`src/rtl/cpu_run_ctrl.sv`:
```
// Run/step sequencer for the single-cycle CPU: produces the per-cycle clock enable cpu_en.
// Breakpoint hardware is built only when RUN_CTRL_BP_EN is defined.
module cpu_run_ctrl #(
  parameter int unsigned DB_CYCLES = 125000,
  parameter int unsigned DB_W      = 17
) (
  input  logic        clk,
  input  logic        rst,
  input  logic        run,
  input  logic        step,
  input  logic [31:0] pc,
  input  logic [31:0] bp_addr,
  input  logic        bp_set,
  input  logic        bp_clr,
  output logic        cpu_en,
  output logic [1:0]  state,
  output logic        halted,
  output logic [31:0] cycle_cnt
);

  typedef enum logic [1:0] {
    StHalt  = 2'b00,
    StStep  = 2'b01,
    StRun   = 2'b10,
    StBreak = 2'b11
  } run_state_e;

  localparam logic [DB_W-1:0] DbLast = DB_W'(DB_CYCLES - 1);
  localparam logic [DB_W-1:0] DbOne  = DB_W'(1);

  run_state_e      state_q;
  logic            run_meta;
  logic            run_s;
  logic            step_meta;
  logic            step_s;
  logic [DB_W-1:0] db_cnt;
  logic            step_db;
  logic            step_db_prev;
  logic            step_rise;
  logic            bp_hit;

  // Two-flop synchronizers for the asynchronous board inputs.
  always_ff @(posedge clk or posedge rst) begin
    if (rst) begin
      run_meta  <= 1'b0;
      run_s     <= 1'b0;
      step_meta <= 1'b0;
      step_s    <= 1'b0;
    end else begin
      run_meta  <= run;
      run_s     <= run_meta;
      step_meta <= step;
      step_s    <= step_meta;
    end
  end

  // step_db follows step_s only after DB_CYCLES consecutive differing samples.
  always_ff @(posedge clk or posedge rst) begin
    if (rst) begin
      db_cnt  <= '0;
      step_db <= 1'b0;
    end else if (step_s != step_db) begin
      if (db_cnt == DbLast) begin
        step_db <= step_s;
        db_cnt  <= '0;
      end else begin
        db_cnt <= db_cnt + DbOne;
      end
    end else begin
      db_cnt <= '0;
    end
  end

  // Registered rising-edge pulse of the debounced button.
  always_ff @(posedge clk or posedge rst) begin
    if (rst) begin
      step_db_prev <= 1'b0;
      step_rise    <= 1'b0;
    end else begin
      step_db_prev <= step_db;
      step_rise    <= step_db & ~step_db_prev;
    end
  end

`ifdef RUN_CTRL_BP_EN
  logic [31:0] bp_reg;
  logic        bp_armed;

  // A simultaneous set and clear leaves the breakpoint armed.
  always_ff @(posedge clk or posedge rst) begin
    if (rst) begin
      bp_reg   <= '0;
      bp_armed <= 1'b0;
    end else if (bp_set) begin
      bp_reg   <= bp_addr;
      bp_armed <= 1'b1;
    end else if (bp_clr) begin
      bp_armed <= 1'b0;
    end
  end

  assign bp_hit = bp_armed & (pc == bp_reg);
`else
  logic unused_bp;
  assign unused_bp = ^{pc, bp_addr, bp_set, bp_clr};
  assign bp_hit    = 1'b0;
`endif

  // Combinational so that a breakpoint blocks the instruction at pc in the same cycle.
  assign cpu_en = (state_q == StStep) | ((state_q == StRun) & ~bp_hit);
  assign state  = state_q;

  always_ff @(posedge clk or posedge rst) begin
    if (rst) begin
      state_q <= StHalt;
      halted  <= 1'b1;
    end else begin
      case (state_q)
        StHalt: begin
          if (run_s) begin
            state_q <= StRun;
            halted  <= 1'b0;
          end else if (step_rise) begin
            state_q <= StStep;
            halted  <= 1'b0;
          end
        end
        StStep: begin
          state_q <= StHalt;
          halted  <= 1'b1;
        end
        StRun: begin
          if (!run_s) begin
            state_q <= StHalt;
            halted  <= 1'b1;
          end else if (bp_hit) begin
            state_q <= StBreak;
            halted  <= 1'b1;
          end
        end
        StBreak: begin
          if (!run_s) begin
            state_q <= StHalt;
            halted  <= 1'b1;
          end else if (step_rise) begin
            state_q <= StStep;
            halted  <= 1'b0;
          end
        end
        default: begin
          state_q <= StHalt;
          halted  <= 1'b1;
        end
      endcase
    end
  end

  always_ff @(posedge clk or posedge rst) begin
    if (rst) begin
      cycle_cnt <= '0;
    end else if (cpu_en) begin
      cycle_cnt <= cycle_cnt + 32'd1;
    end
  end

  halted_matches_state: assert property (@(posedge clk) disable iff (rst)
    halted == ((state_q == StHalt) || (state_q == StBreak)));

  no_enable_when_halted: assert property (@(posedge clk) disable iff (rst)
    halted |-> !cpu_en);

endmodule
```
`config.mk`:
```
export PLATFORM = ihp-sg13g2
export DESIGN_NAME = cpu_run_ctrl
export DESIGN_NICKNAME = d
export VERILOG_FILES = /design/src/rtl/cpu_run_ctrl.sv
export SDC_FILE = /design/constraint.sdc
export NUM_CORES = 1
export LEC_CHECK = 0
export BUFFER_PORTS_ARGS = -buffer_cell sg13g2_buf_2
export CORE_ASPECT_RATIO = 1.1
export CORE_MARGIN = 22
export CORE_UTILIZATION = 50
export CTS_CLUSTER_SIZE = 6
export DETAILED_ROUTE_END_ITERATION = 8
export PLACE_DENSITY = 0.81
export REMOVE_ABC_BUFFERS = 1
export SLEW_MARGIN = 10
export SYNTH_ARGS = -nofsm -noshare
export SYNTH_HDL_FRONTEND = slang
export SYNTH_SLANG_ARGS = --single-unit
```
`constraint.sdc`:
```
create_clock -name clk -period 2 [get_ports clk]
set_clock_uncertainty 0.15 [all_clocks]
set_input_delay 0.1 -clock clk [delete_from_list [all_inputs] [get_ports clk]]
set_output_delay 0.1 -clock clk [all_outputs]
set_load 0.01 [all_outputs]
```
==> run summary, run 1 <==
The run finished, with violations left. The final reports fail on max-fanout violations. Mean number of vias per cell: 5.811. Leaving out fill and tap cells, the most frequent cells in the layout are sg13g2_dfrbpq_1, sg13g2_buf_2, sg13g2_xnor2_1, sg13g2_nand2_1, sg13g2_nand3_1. STA puts the critical path data arrival time at 1630 ps. The number of top-level design ports is 106, and the gate count after technology mapping is 233. The run gives 0 as the antenna diode count. The aggregate negative setup slack came out at 0 ps. After the last flow step, the layout net total stands at 374. The worst reg-to-reg path cell count is 5, and the synthesis-to-layout area growth is 18.42%. The fraction of synthesized cell area taken by the top area cell type was 0.6064.

The overall power was 2.827 mW; the global route total overflow was 0. The filler cell count in the final layout was 444; the initial core utilization was 0.5235. Share of synthesized area spent on multiplexers: 0.003807. For the initial antenna violation count, the log shows 0. The floorplan step defined a die boundary enclosing 20,070 um2.

The run gives 11,620 um as the wire length of the first global-routing pass. The cell sitting at the root of the clock tree is a sg13g2_buf_4. The die boundary width was 137.1 um. The floorplan step defined a core boundary enclosing 9105 um2.

Setup repair after global routing left no endpoint under its margin. The H-tree was split into 4 levels. The tools report the number of max-fanout violations in the final report as 1. The floorplan step set the die height to 146.4 um. The register with the most flip-flops in the final layout is cycle_cnt.

The final setup violation count was 0; the worst-case clock buffer depth was 2. The first detailed-routing pass ran for 4 iterations. After synthesis, the mean cell area works out to 20.46 um2. The tool flagged a number of max-cap violations equal to 0. After synthesis the netlist holds a flip-flop and latch count of 59. Summed instance area of the synthesized netlist: 4766 um2. STA classifies the critical path endpoint as a flip-flop. The run gives 1,836 as the via count of the first global-routing pass. The data required time of the critical path is 2050 ps.

By area the synthesized netlist is led by sg13g2_dfrbpq_1, sg13g2_xnor2_1, sg13g2_nand4_1. Across the VDD grid, the largest voltage drop is 0.003307 V. The analysis attributes to cell leakage a power of 252.5 nW. The synthesized-area fraction occupied by and/or/nand/nor cells is 0.2029, and the net switching share of the total power is 0.1597. The CTS buffer count came out at 17. The worst hold path was traced through 0 stages. The half-perimeter wire length of the detailed placement result was 5332 um; the transition time at the pin with the least slew margin was 358.4 ps. Inserted tap cell count: 0.

Buffers placed on the I/O ports in this run total 39. The complex-gate fraction of the synthesized area is 0.03235, and the weighted congestion reported at the end of routability-driven placement is 0.5249. The run gives 7091 um as the routed wire length. The min-delay analysis places its worst path in the category reg -> reg. Instance count after placement with tap cells included: 282. The total internal power is 2.375 mW, and the max-slew violation count is 0. The tightest hold path in the finished design has a slack of 43.04 ps. For this run, the top clock speed supported by timing is 0.6346 GHz.

By area, the combinational part of the netlist is dominated by simple AND/OR/NAND/NOR gates. In this run the power spent charging and discharging nets is 0.4515 mW. In the routed design, unresolved DRC markers number 0. The power share of the combinational group was 0.053; the initial DRC count was 84.

The floorplan has 26 rows. The count of unique library cells instantiated by Yosys is 26, and the pin count of the biggest net entering global routing is 17. For the global-route usage over all layers, the log shows 0.05183.

Most common cell after layout, fill and taps aside: sg13g2_dfrbpq_1. The routed layout has 1,784 vias. Post-layout minimum cycle time: 1576 ps. The kind of critical path is reg -> reg. Of all cell types, the one taking the most synthesized area is sg13g2_dfrbpq_1.

TritonCTS built the clock tree. After clock tree synthesis, the setup repair step added 0 buffers. The logs give 0.617 for the sequential share of power and 0 for the final-report hold violation count. The post-detailed-route wirelength per cell came out at 23.10 um. The logs give 3 for the number of buffers inserted for hold repair after clock tree synthesis and 0.330 for the clock share of power.

The count of warnings emitted by yosys is 1, and the ratio of cells with drive above 1 in the final layout is 0.1922. The run gives 0.8571 as the worst slew margin relative to its limit. The count of nets left with antenna violations after detail routing came out at 0. The critical path startpoint category is a flip-flop. Clock-pin slew was measured on the worst setup and hold paths at 30 ps.

The run gives 307 as the non-filler instance count after layout. After clock tree synthesis, the repair step resized 0 gates. The final critical-path share of the clock period came out at 0.7879. In this run the worst path has a maximum fanout of 8. The number of flip-flops in the largest register came out at 32. CTS saw 59 sinks.

The post-synthesis xor/xnor area fraction works out to 0.1370. The clock latency on the worst-skew pair was 320 ps. Power spread over the standard cell area amounts to 500.8 nW/um2. The sequential fraction of the synthesis area is 0.6064.
-- power groups by stage --
stage	Sequential [mW]	Combinational, mW	Clock, mW
4_1_cts	1.74	0.154	0.954
3_5_place_dp	1.76	0.149	0
2_1_floorplan	1.76	0.0651	0
5_1_grt	1.75	0.163	1.00
3_3_place_gp	1.76	0.147	0
6_report	1.74	0.149	0.934
-- final cells by class --
cell class	instances	area, um2	share of cell area
inverters	7	38.10	0.006750
flip-flops and latches	59	2890	0.5121
clock inverters	5	27.22	0.004822
multi-input cells	163	1793	0.3176
repair buffers	56	504.4	0.08936
clock buffers	17	391.9	0.06943
-- cells by family after synthesis --
group                  count (synthesis)
buffers and inverters                 11
AND/OR/NAND/NOR                      101
flip-flops                            59
AO/OA/AOI/OAI                         16
XOR/XNOR                              45
multiplexers                           1
-- path summary, 6_finish.rpt --
path	startpoint	to	slack [ps]
setup reg to reg	cycle_cnt[2]$_DFFE_PP0P_	cycle_cnt[25]$_DFFE_PP0P_	420
hold reg to reg	run_meta$_DFF_PP0_	run_s$_DFF_PP0_	40
hold / removal	run_meta$_DFF_PP0_	run_s$_DFF_PP0_	40
min in group asynchronous	rst	state[0]$_DFFE_PP0P_	230
max in group asynchronous	rst	run_s$_DFF_PP0_	940
setup / recovery	cycle_cnt[2]$_DFFE_PP0P_	cycle_cnt[25]$_DFFE_PP0P_	420
-- metrics by stage --
step / setup slack, ps / area (um2) / utilization
global route: 257.6 / 5645 / 0.6200
floorplan: 507.3 / 4721 / -
detailed placement: 417.7 / 5176 / 0.5686
global placement: 456.5 / 5176 / 0.5686
CTS: 401.9 / 5645 / 0.6200
finish: 424.2 / 5645 / 0.6200
-- worst max-delay path: stages (launching register included) --
cell and delay [ps]:
sg13g2_dfrbpq_1 210, sg13g2_nand4_1 230, sg13g2_nor4_2 350, sg13g2_buf_1 230, sg13g2_nand4_1 160, sg13g2_xnor2_1 120
-- cell usage after synthesis --
cell and number:
sg13g2_and4_1 2, sg13g2_buf_8 1, sg13g2_nor3_2 1, sg13g2_inv_1 7
sg13g2_and2_1 8, sg13g2_xor2_1 8, sg13g2_a21oi_1 5, sg13g2_nand3_1 18
sg13g2_a21o_1 2, sg13g2_dfrbpq_1 59, sg13g2_or2_1 3, sg13g2_nor2_1 14
sg13g2_xnor2_1 37, sg13g2_nor4_1 2, sg13g2_and3_1 5, sg13g2_a22oi_1 1
sg13g2_nor2b_1 3, sg13g2_buf_1 3, sg13g2_nor4_2 2, sg13g2_o21ai_1 8
sg13g2_nor3_1 1, sg13g2_nand2b_1 4, sg13g2_nand2_1 18, sg13g2_mux2_1 1
sg13g2_nand4_1 16, sg13g2_or3_1 4
-- layer usage --
layer / GRT usage / wire length [um]
Metal5: 0 / 0
Metal4: 0 / 62
Metal3: 0.07546 / 2855
Metal2: 0.1406 / 4173
Note: power is estimated with default switching activity, not from simulation.
==> run 2: changes to the inputs <==
--- a/config.mk
+++ b/config.mk
@@ -8,10 +8,10 @@
 export BUFFER_PORTS_ARGS = -buffer_cell sg13g2_buf_2
 export CORE_ASPECT_RATIO = 1.1
 export CORE_MARGIN = 22
-export CORE_UTILIZATION = 50
+export CORE_UTILIZATION = 45
 export CTS_CLUSTER_SIZE = 6
 export DETAILED_ROUTE_END_ITERATION = 8
-export PLACE_DENSITY = 0.81
+export PLACE_DENSITY = 0.77
 export REMOVE_ABC_BUFFERS = 1
 export SLEW_MARGIN = 10
 export SYNTH_ARGS = -nofsm -noshare
==> constraint.sdc (replaced) <==
create_clock -name clk -period 1.4 [get_ports clk]
set_clock_uncertainty 0.15 [all_clocks]
set_input_delay 0.07 -clock clk [delete_from_list [all_inputs] [get_ports clk]]
set_output_delay 0.07 -clock clk [all_outputs]
set_load 0.01 [all_outputs]
==> run 2 against run 1 <==
  * The flow still finishes with violations (max-fanout violations)
  * Routed wire length up 2.0%
  * Combinational power is 77% higher
  * Clock-buffer cell count is the same
  * Total power is 44% higher
  * Flip-flop and latch count stayed put
  * Clock power grew 43%
  * Via count increased by 2.6%
  * Sequential share of layout area is 1.4 points lower
  * Critical path depth is 1 higher
  * Setup slack got worse by 340 ps
  * Global-route usage is 0.21 points lower
  * Sequential power up 42%
  * Critical endpoint is now cycle_cnt[29]$_DFFE_PP0P_
  * Highest routed layer unchanged
==> run summary, run 2 (synthesis gave the netlist of run 1 again) <==
The final net count came out at 396. The first detailed-routing pass took 4 iterations. The core occupancy in the finished layout is 0.5602, and the transition time at the pin with the least slew margin is 292.6 ps.

The Metal4 wirelength from detailed routing is 19 um. The checks that failed: max-fanout violations. The critical path startpoint category was a flip-flop. In this run the deepest clock path goes through 2 buffers.

The standard-cell row count was 28; the weighted congestion reported at the end of routability-driven placement was 0.5087. For the final-report hold violation count, the log shows 0. The clock drives 59 sinks.

The ratio of cells with drive above 1 in the final layout works out to 0.1976. Setup repair after global routing left no endpoint under its margin. The highest layer touched by signal routing is Metal4. Summed over all nets, wire length on Metal3 after detailed routing comes to 3079 um.

The run gives 0 as the inserted tap cell count. The tools report the half-perimeter wire length of the detailed placement result as 5625 um. STA classifies the critical path endpoint as a flip-flop. The count of buffers from port buffering came out at 39. The antenna diode count came out at 0. The tree is rooted in a sg13g2_buf_4. Kind of path behind the tightest hold check: in -> async. In the layout the commonest cells are sg13g2_dfrbpq_1, sg13g2_buf_2, sg13g2_xnor2_1, sg13g2_buf_1. The final setup violation count was 0; the leakage power figure was 319.6 nW.

Relative to the synthesized area, the layout overhead comes to 21.81%. The highest net fanout along the worst path was 8; the die footprint was 21,600 um2. The global-route usage over all layers was 0.04976. The number of max-fanout violations in the final report was 1; the initial DRC count was 56. The tools report the max-slew violation count as 0. The initial core utilization came out at 0.4599. For this block, the via count after detailed routing is 1,830. Kind of critical path: reg -> reg. The filler cell count in the final layout was 553; the mean number of vias per cell was 5.562. Based on the critical path, the design can be clocked at up to 0.7619 GHz. The floorplan core area is 10,360 um2.

At the worst endpoint, the arrival time is 1370 ps. VDD sags by at most 0.007045 V. The final critical-path share of the clock period was 0.9375; the die extent in y was 151.9 um.

For this design the ratio of total power to cell area is 701.2 nW/um2. Once layout is done, the placed cells without fillers occupy 5806 um2. For this block, wires on Metal2 add up to 4132 um.

The clock tree synthesis step divided the H-tree into 4 levels. The run gives 17 as the pin count of the biggest net entering global routing. The library cell used most frequently in the layout, excluding fill and tap cells, is sg13g2_dfrbpq_1. The run finished, with violations left.

The first global-routing pass estimated 11,800 um of wire. The total overflow left after global routing is 0. Clock-pin slew was measured on the worst setup and hold paths at 30 ps. The post-layout minimum cycle time is 1312 ps, and the CTS buffer count is 17. Once detail routing completed, the nets flagged for antenna violations numbered 0. The number of flip-flops in the largest register was 32.

TritonCTS built the clock tree. The completed layout was analyzed and its total power is 4.072 mW. The register with the most flip-flops in the final layout is cycle_cnt. The logs give 330 ps for the clock latency on the worst-skew pair and 1460 ps for the data required time of the critical path. The aggregate negative setup slack is 0 ps, and the reported max-cap violation count is 0. The logs give 1,928 for the via count of the first global-routing pass and 7231 um for the routed wire length. The placed instances occupy a cell area of 5323 um2.

The run gives 106 as the number of top-level design ports. The worst slew margin relative to its limit is 0.8833. The final worst hold slack was 0.9285 ps.

After detailed routing, the average wire length per cell comes to 21.98 um. For the initial antenna violation count, the log shows 0. The die boundary width is 142.1 um, and the DRC violation count after routing is 0.
## run 2: cell count changes in the layout (fill, tap and decap cells not counted)
cell / change
sg13g2_dlygate4sd3_1: -1
sg13g2_buf_1: +18
sg13g2_buf_2: +5
sg13g2_dfrbpq_2: +1
sg13g2_dfrbpq_1: -1
## run 2: worst max-delay path, stage by stage, from the launching register on
cell and delay (ps):
sg13g2_dfrbpq_1 210, sg13g2_nand4_1 170, sg13g2_nor4_2 160, sg13g2_buf_2 130, sg13g2_buf_2 120, sg13g2_nand4_1 140
sg13g2_xnor2_1 120
## run 2: final cells by class
type                            instances  area [um2]  area share
Clock buffer                           17       391.9     0.06750
Inverter                                7       38.10    0.006563
Sequential cell                        59        2892      0.4981
Clock inverter                          5       27.22    0.004688
Multi-Input combinational cell        163        1793      0.3088
Timing Repair Buffer                   78       664.1      0.1144
## run 2: final timing paths
| kind | to | slack [ps] | depth (start not counted) | startpoint |
|---|---|---|---|---|
| worst max register to register | cycle_cnt[29]$_DFFE_PP0P_ | 90 | 6 | cycle_cnt[3]$_DFFE_PP0P_ |
| max in group asynchronous | cycle_cnt[30]$_DFFE_PP0P_ | 830 | 4 | rst |
| worst max-delay path | cycle_cnt[29]$_DFFE_PP0P_ | 90 | 6 | cycle_cnt[3]$_DFFE_PP0P_ |
| worst min-delay path | db_cnt[9]$_DFF_PP0_ | 0.9 | 3 | rst |
| min in group clk | step_s$_DFF_PP0_ | 40 | 0 | step_meta$_DFF_PP0_ |
| worst min register to register | step_s$_DFF_PP0_ | 40 | 0 | step_meta$_DFF_PP0_ |
## run 2: power breakdown
| part | switching, mW | internal (mW) |
|---|---|---|
| registers | 0.0523 | 2.42 |
| logic | 0.141 | 0.122 |
| clock network | 0.467 | 0.869 |
## run 2: through the flow
stage	setup slack, ps	instances
final	87.53	329
after global routing	4.398	329
after CTS	35.59	325
after detailed placement	45.80	301
after global placement	67.35	301
after floorplan	-77.52	229
## run 2: what timing repair did
action	4_1_cts	5_1_grt
hold buffers	2	0
setup buffers	0	4
hold endpoints to repair	2	0
gates resized for setup	0	1
endpoints found under the setup margin	0	9
## run 2: layer usage
layer,vias up,GRT usage
Metal1,1036,-
Metal2,788,0.1247
Metal3,6,0.07908
Metal4,0,0
Metal5,-,0
==> run 3: changes to the inputs <==
--- a/config.mk
+++ b/config.mk
@@ -5,13 +5,14 @@
 export SDC_FILE = /design/constraint.sdc
 export NUM_CORES = 1
 export LEC_CHECK = 0
+export ABC_AREA = 1
 export BUFFER_PORTS_ARGS = -buffer_cell sg13g2_buf_2
 export CORE_ASPECT_RATIO = 1.1
 export CORE_MARGIN = 22
 export CORE_UTILIZATION = 45
 export CTS_CLUSTER_SIZE = 6
 export DETAILED_ROUTE_END_ITERATION = 8
-export PLACE_DENSITY = 0.77
+export PLACE_DENSITY = 0.78
 export REMOVE_ABC_BUFFERS = 1
 export SLEW_MARGIN = 10
 export SYNTH_ARGS = -nofsm -noshare
==> run 3 against run 2 <==
  * The run ends with max-fanout violations, negative setup slack unresolved
  * Maximum frequency is 18% lower
  * Hold slack better by 42 ps
  * Non-clock buffer count is 58 higher
  * Register-to-register slack worse by 280 ps
  * Synthesized area is 2.3% lower
  * Critical endpoint is now cycle_cnt[27]$_DFFE_PP0P_
  * Highest routed layer unchanged
==> run summary, run 3 <==
Critical path's slowest cell: sg13g2_dfrbpq_1. The highest net fanout along the worst path was 4. The ratio of cells with drive above 1 in the final layout was 0.3039. The run gives 0 as the max-slew violation count. Once detailed placement completed, the half-perimeter wirelength came to 5975 um. Inserted tap cell count: 0. The global route total overflow was 0. By instance count, the leading cell after synthesis is sg13g2_dfrbpq_1. Max-cap violations in this run came to 0. The first global-routing pass estimated 13,300 um of wire.

The worst setup path is of the reg -> reg kind. The largest area contributor in the netlist is sg13g2_dfrbpq_1. The worst slew margin relative to its limit was 0.9024; the weighted congestion reported at the end of routability-driven placement was 0.4806.

The floorplan has 28 rows. The run gives 0.4561 as the initial core utilization. The worst min-delay path endpoint is step_s$_DFF_PP0_. For flop-to-flop paths, the worst setup slack is -200 ps. The achievable clock frequency was 0.6265 GHz. Buffers placed on the I/O ports in this run total 39. The post-CTS clock slew at the launch and capture registers of the worst setup and hold paths is 30 ps, and the synthesis-to-layout area growth is 35.64%. Once detail routing completed, the nets flagged for antenna violations numbered 0. The fraction of synthesized cell area taken by the top area cell type was 0.6206; the summed instance area of the synthesized netlist was 4658 um2. For the data required time of the critical path, the log shows 1470 ps. The total number of vias came out at 2,095.

In this run, distinct cell masters in the synthesized netlist total 22. The routed design could run at a clock period as short as 1596 ps. The startpoint identified for the worst hold timing path is step_meta$_DFF_PP0_.

In this run, synthesis produced a sequential element count of 59. Reg-to-reg critical path endpoint: cycle_cnt[27]$_DFFE_PP0P_. For the DRC violation count after routing, the log shows 0. The number of flip-flops in the largest register is 32.

In this run the count of I/O pins placed on the die edge is 106. The worst hold path passes through 0 cells. The die boundary width came out at 141 um. The worst hold path belongs to the class reg -> reg. Dividing the detail-routed via count by the number of cells gives 5.135. Prior to clock tree synthesis, the placed netlist has a worst setup slack of -180.9 ps. The die extent in y was 150.7 um.

The flow ran to the end, but the final reports show violations. The region available for standard cell placement spans 10,210 um2. The count of warnings emitted by yosys is 1, and the number of clock sinks is 59.

Worst-case clock buffer depth: 2. The non-filler instance count after layout came out at 408. In the layout the commonest cells are sg13g2_buf_1, sg13g2_dfrbpq_1, sg13g2_buf_2, sg13g2_nor2_1, sg13g2_inv_1. For the global-route usage over all layers, the log shows 0.05772. Counting cells, the worst reg-to-reg path comes to 12. Setup violations remaining at the end of the flow were counted as 16. The die footprint is 21,250 um2, and the count of H-tree levels built during CTS is 4.

TritonCTS built the clock tree. For this block, the initial DRC count from the detailed router was 84. The tools report the nature of the critical path endpoint as a flip-flop. At the pin with the least slew margin, the transition time is 244.6 ps. The routed wire length is 8455 um, and the antenna diode count is 0.

In this run the static leakage power is 284.5 nW. The instance count after placement with tap cells included was 353; the number of buffer and inverter stages on the critical path was 1. For the worst setup path, the data arrival time is 1660 ps. The logs give 0 for the final-report hold violation count and -196.1 ps for the final worst slack.

In this run the critical register-to-register path is launched from cycle_cnt[5]$_DFFE_PP0P_. The commonest cells after synthesis are sg13g2_dfrbpq_1, sg13g2_nor2_1, sg13g2_nand2_1. Leaving out fill and tap cells, the most frequent cell in the layout is sg13g2_buf_1.

For this run, the detailed router's first-pass iteration total came to 4. The layout has 523 filler cells. The most flop-heavy register is cycle_cnt. The tools report the critical path startpoint category as a flip-flop. After synthesis, the cell types taking the most area are sg13g2_dfrbpq_1, sg13g2_xnor2_1, sg13g2_nor2_1. Synthesis produced 251 cells.

The initial antenna violation count came out at 0. Walking the worst path, the cells encountered are nand2_2 -> nor2_2 -> nand2_2 -> nor2_2 -> nand4_1 -> nor3_2 -> nand4_1 -> buf_2 -> nor3_2 -> nand3_1 -> nand2_1 -> nand2_2. Across the VDD grid, the largest voltage drop is 0.007584 V. The number of max-fanout violations in the final report is 1.

The checks that failed: max-fanout violations, negative setup slack. Broken down by cell family, the worst path's largest delay share belongs to simple AND/OR/NAND/NOR gates. For this design the ratio of total power to cell area is 660.4 nW/um2. Buffer cell driving the clock tree root: sg13g2_buf_4. The most prevalent standard cell on the critical path was sg13g2_nand2_2. The logs give 2,216 for the via count of the first global-routing pass and 17 for the pin count of the biggest net entering global routing.

The sequential fraction of the synthesis area was 0.6206. The run gives 475 as the final net count. Setup repair after global routing could not meet its margin everywhere.

The run gives 17 as the CTS buffer count. Dividing the detail-routed wire length by the instance count gives 20.72 um. The final critical-path share of the clock period works out to 1.140. Among all flip-flop cells after synthesis, the most frequent one is sg13g2_dfrbpq_1. The average cell area after synthesis came out at 18.56 um2. For this run, the slowest stage of the critical path takes 190 ps. The later pin in the worst-skew pair is clocked with a latency of 340 ps.
==> run 3: logic make-up (layout without fill, tap and decap cells) <==
kind of cell    count (synthesis)  in the layout  share of synthesized area
xor+xnor                       26             26                    0.08103
compound gates                  8              8                    0.01558
simple gates                  131            131                     0.2478
buf+inv                        26            183                    0.03116
flops                          59             59                     0.6206
mux                             1              1                   0.003896
==> run 3: final cells by class <==
cell class / instances / area (um2) / share of cell area
clock buffer: 17 / 391.9 / 0.06203
clock inverter: 5 / 27.22 / 0.004308
inverter: 25 / 145.2 / 0.02298
multi-input combinational: 166 / 1733 / 0.2743
sequential: 59 / 2896 / 0.4584
timing repair buffer: 136 / 1125 / 0.1781
==> run 3: worst max-delay path by stage <==
stage	slack, ps	end	from	cells after the start
5_1_grt	-330	cycle_cnt[27]$_DFFE_PP0P_	cycle_cnt[0]$_DFFE_PP0P_	12
2_1_floorplan	-210	cycle_cnt[26]$_DFFE_PP0P_	state[1]$_DFFE_PP0P_	8
4_1_cts	-150	cycle_cnt[28]$_DFFE_PP0P_	cycle_cnt[0]$_DFFE_PP0P_	12
6_report	-200	cycle_cnt[27]$_DFFE_PP0P_	cycle_cnt[5]$_DFFE_PP0P_	12
3_3_place_gp	-140	cycle_cnt[31]$_DFFE_PP0P_	cycle_cnt[1]$_DFFE_PP0P_	13
3_5_place_dp	-180	db_cnt[16]$_DFF_PP0_	db_cnt[2]$_DFF_PP0_	15
==> run 3: routing by layer <==
| metal | vias up | routed length (um) | part of all wire | track usage |
|---|---|---|---|---|
| Metal1 | 1160 | - | - | - |
| Metal2 | 915 | 5042 | 0.60 | 0.1584 |
| Metal3 | 20 | 3328 | 0.39 | 0.08297 |
| Metal4 | 0 | 84 | 0.0099 | 0 |
| Metal5 | - | 0 | 0 | 0 |
==> run 3: through the flow <==
step                      power (mW)    util  setup TNS [ps]  hold slack (ps)  instance area [um2]
after detailed placement       2.824  0.5364           -1781            11.24                 5478
final                          4.172  0.6187           -1970            42.46                 6318
after CTS                      4.212  0.6121           -1982            34.96                 6251
after global routing           4.312  0.6187           -3674            10.21                 6318
after floorplan                2.646       -           -5399           -47.77                 4650
after global placement         2.809  0.5364           -1269            11.18                 5478
==> run 3: timing repair <==
action | CTS | global route
resized for setup | 13 | 29
hold buffers | 3 | 0
pin swaps | 9 | 21
endpoints found under the hold margin | 5 | 0
setup buffers | 37 | 16
gates cloned | 0 | 0
setup endpoints to repair | 15 | 32
==> run 3: power breakdown <==
part	total, mW	switching [mW]	internal (mW)
Sequential	2.47	0.0414	2.43
Clock	1.35	0.483	0.870
Combinational	0.348	0.186	0.162
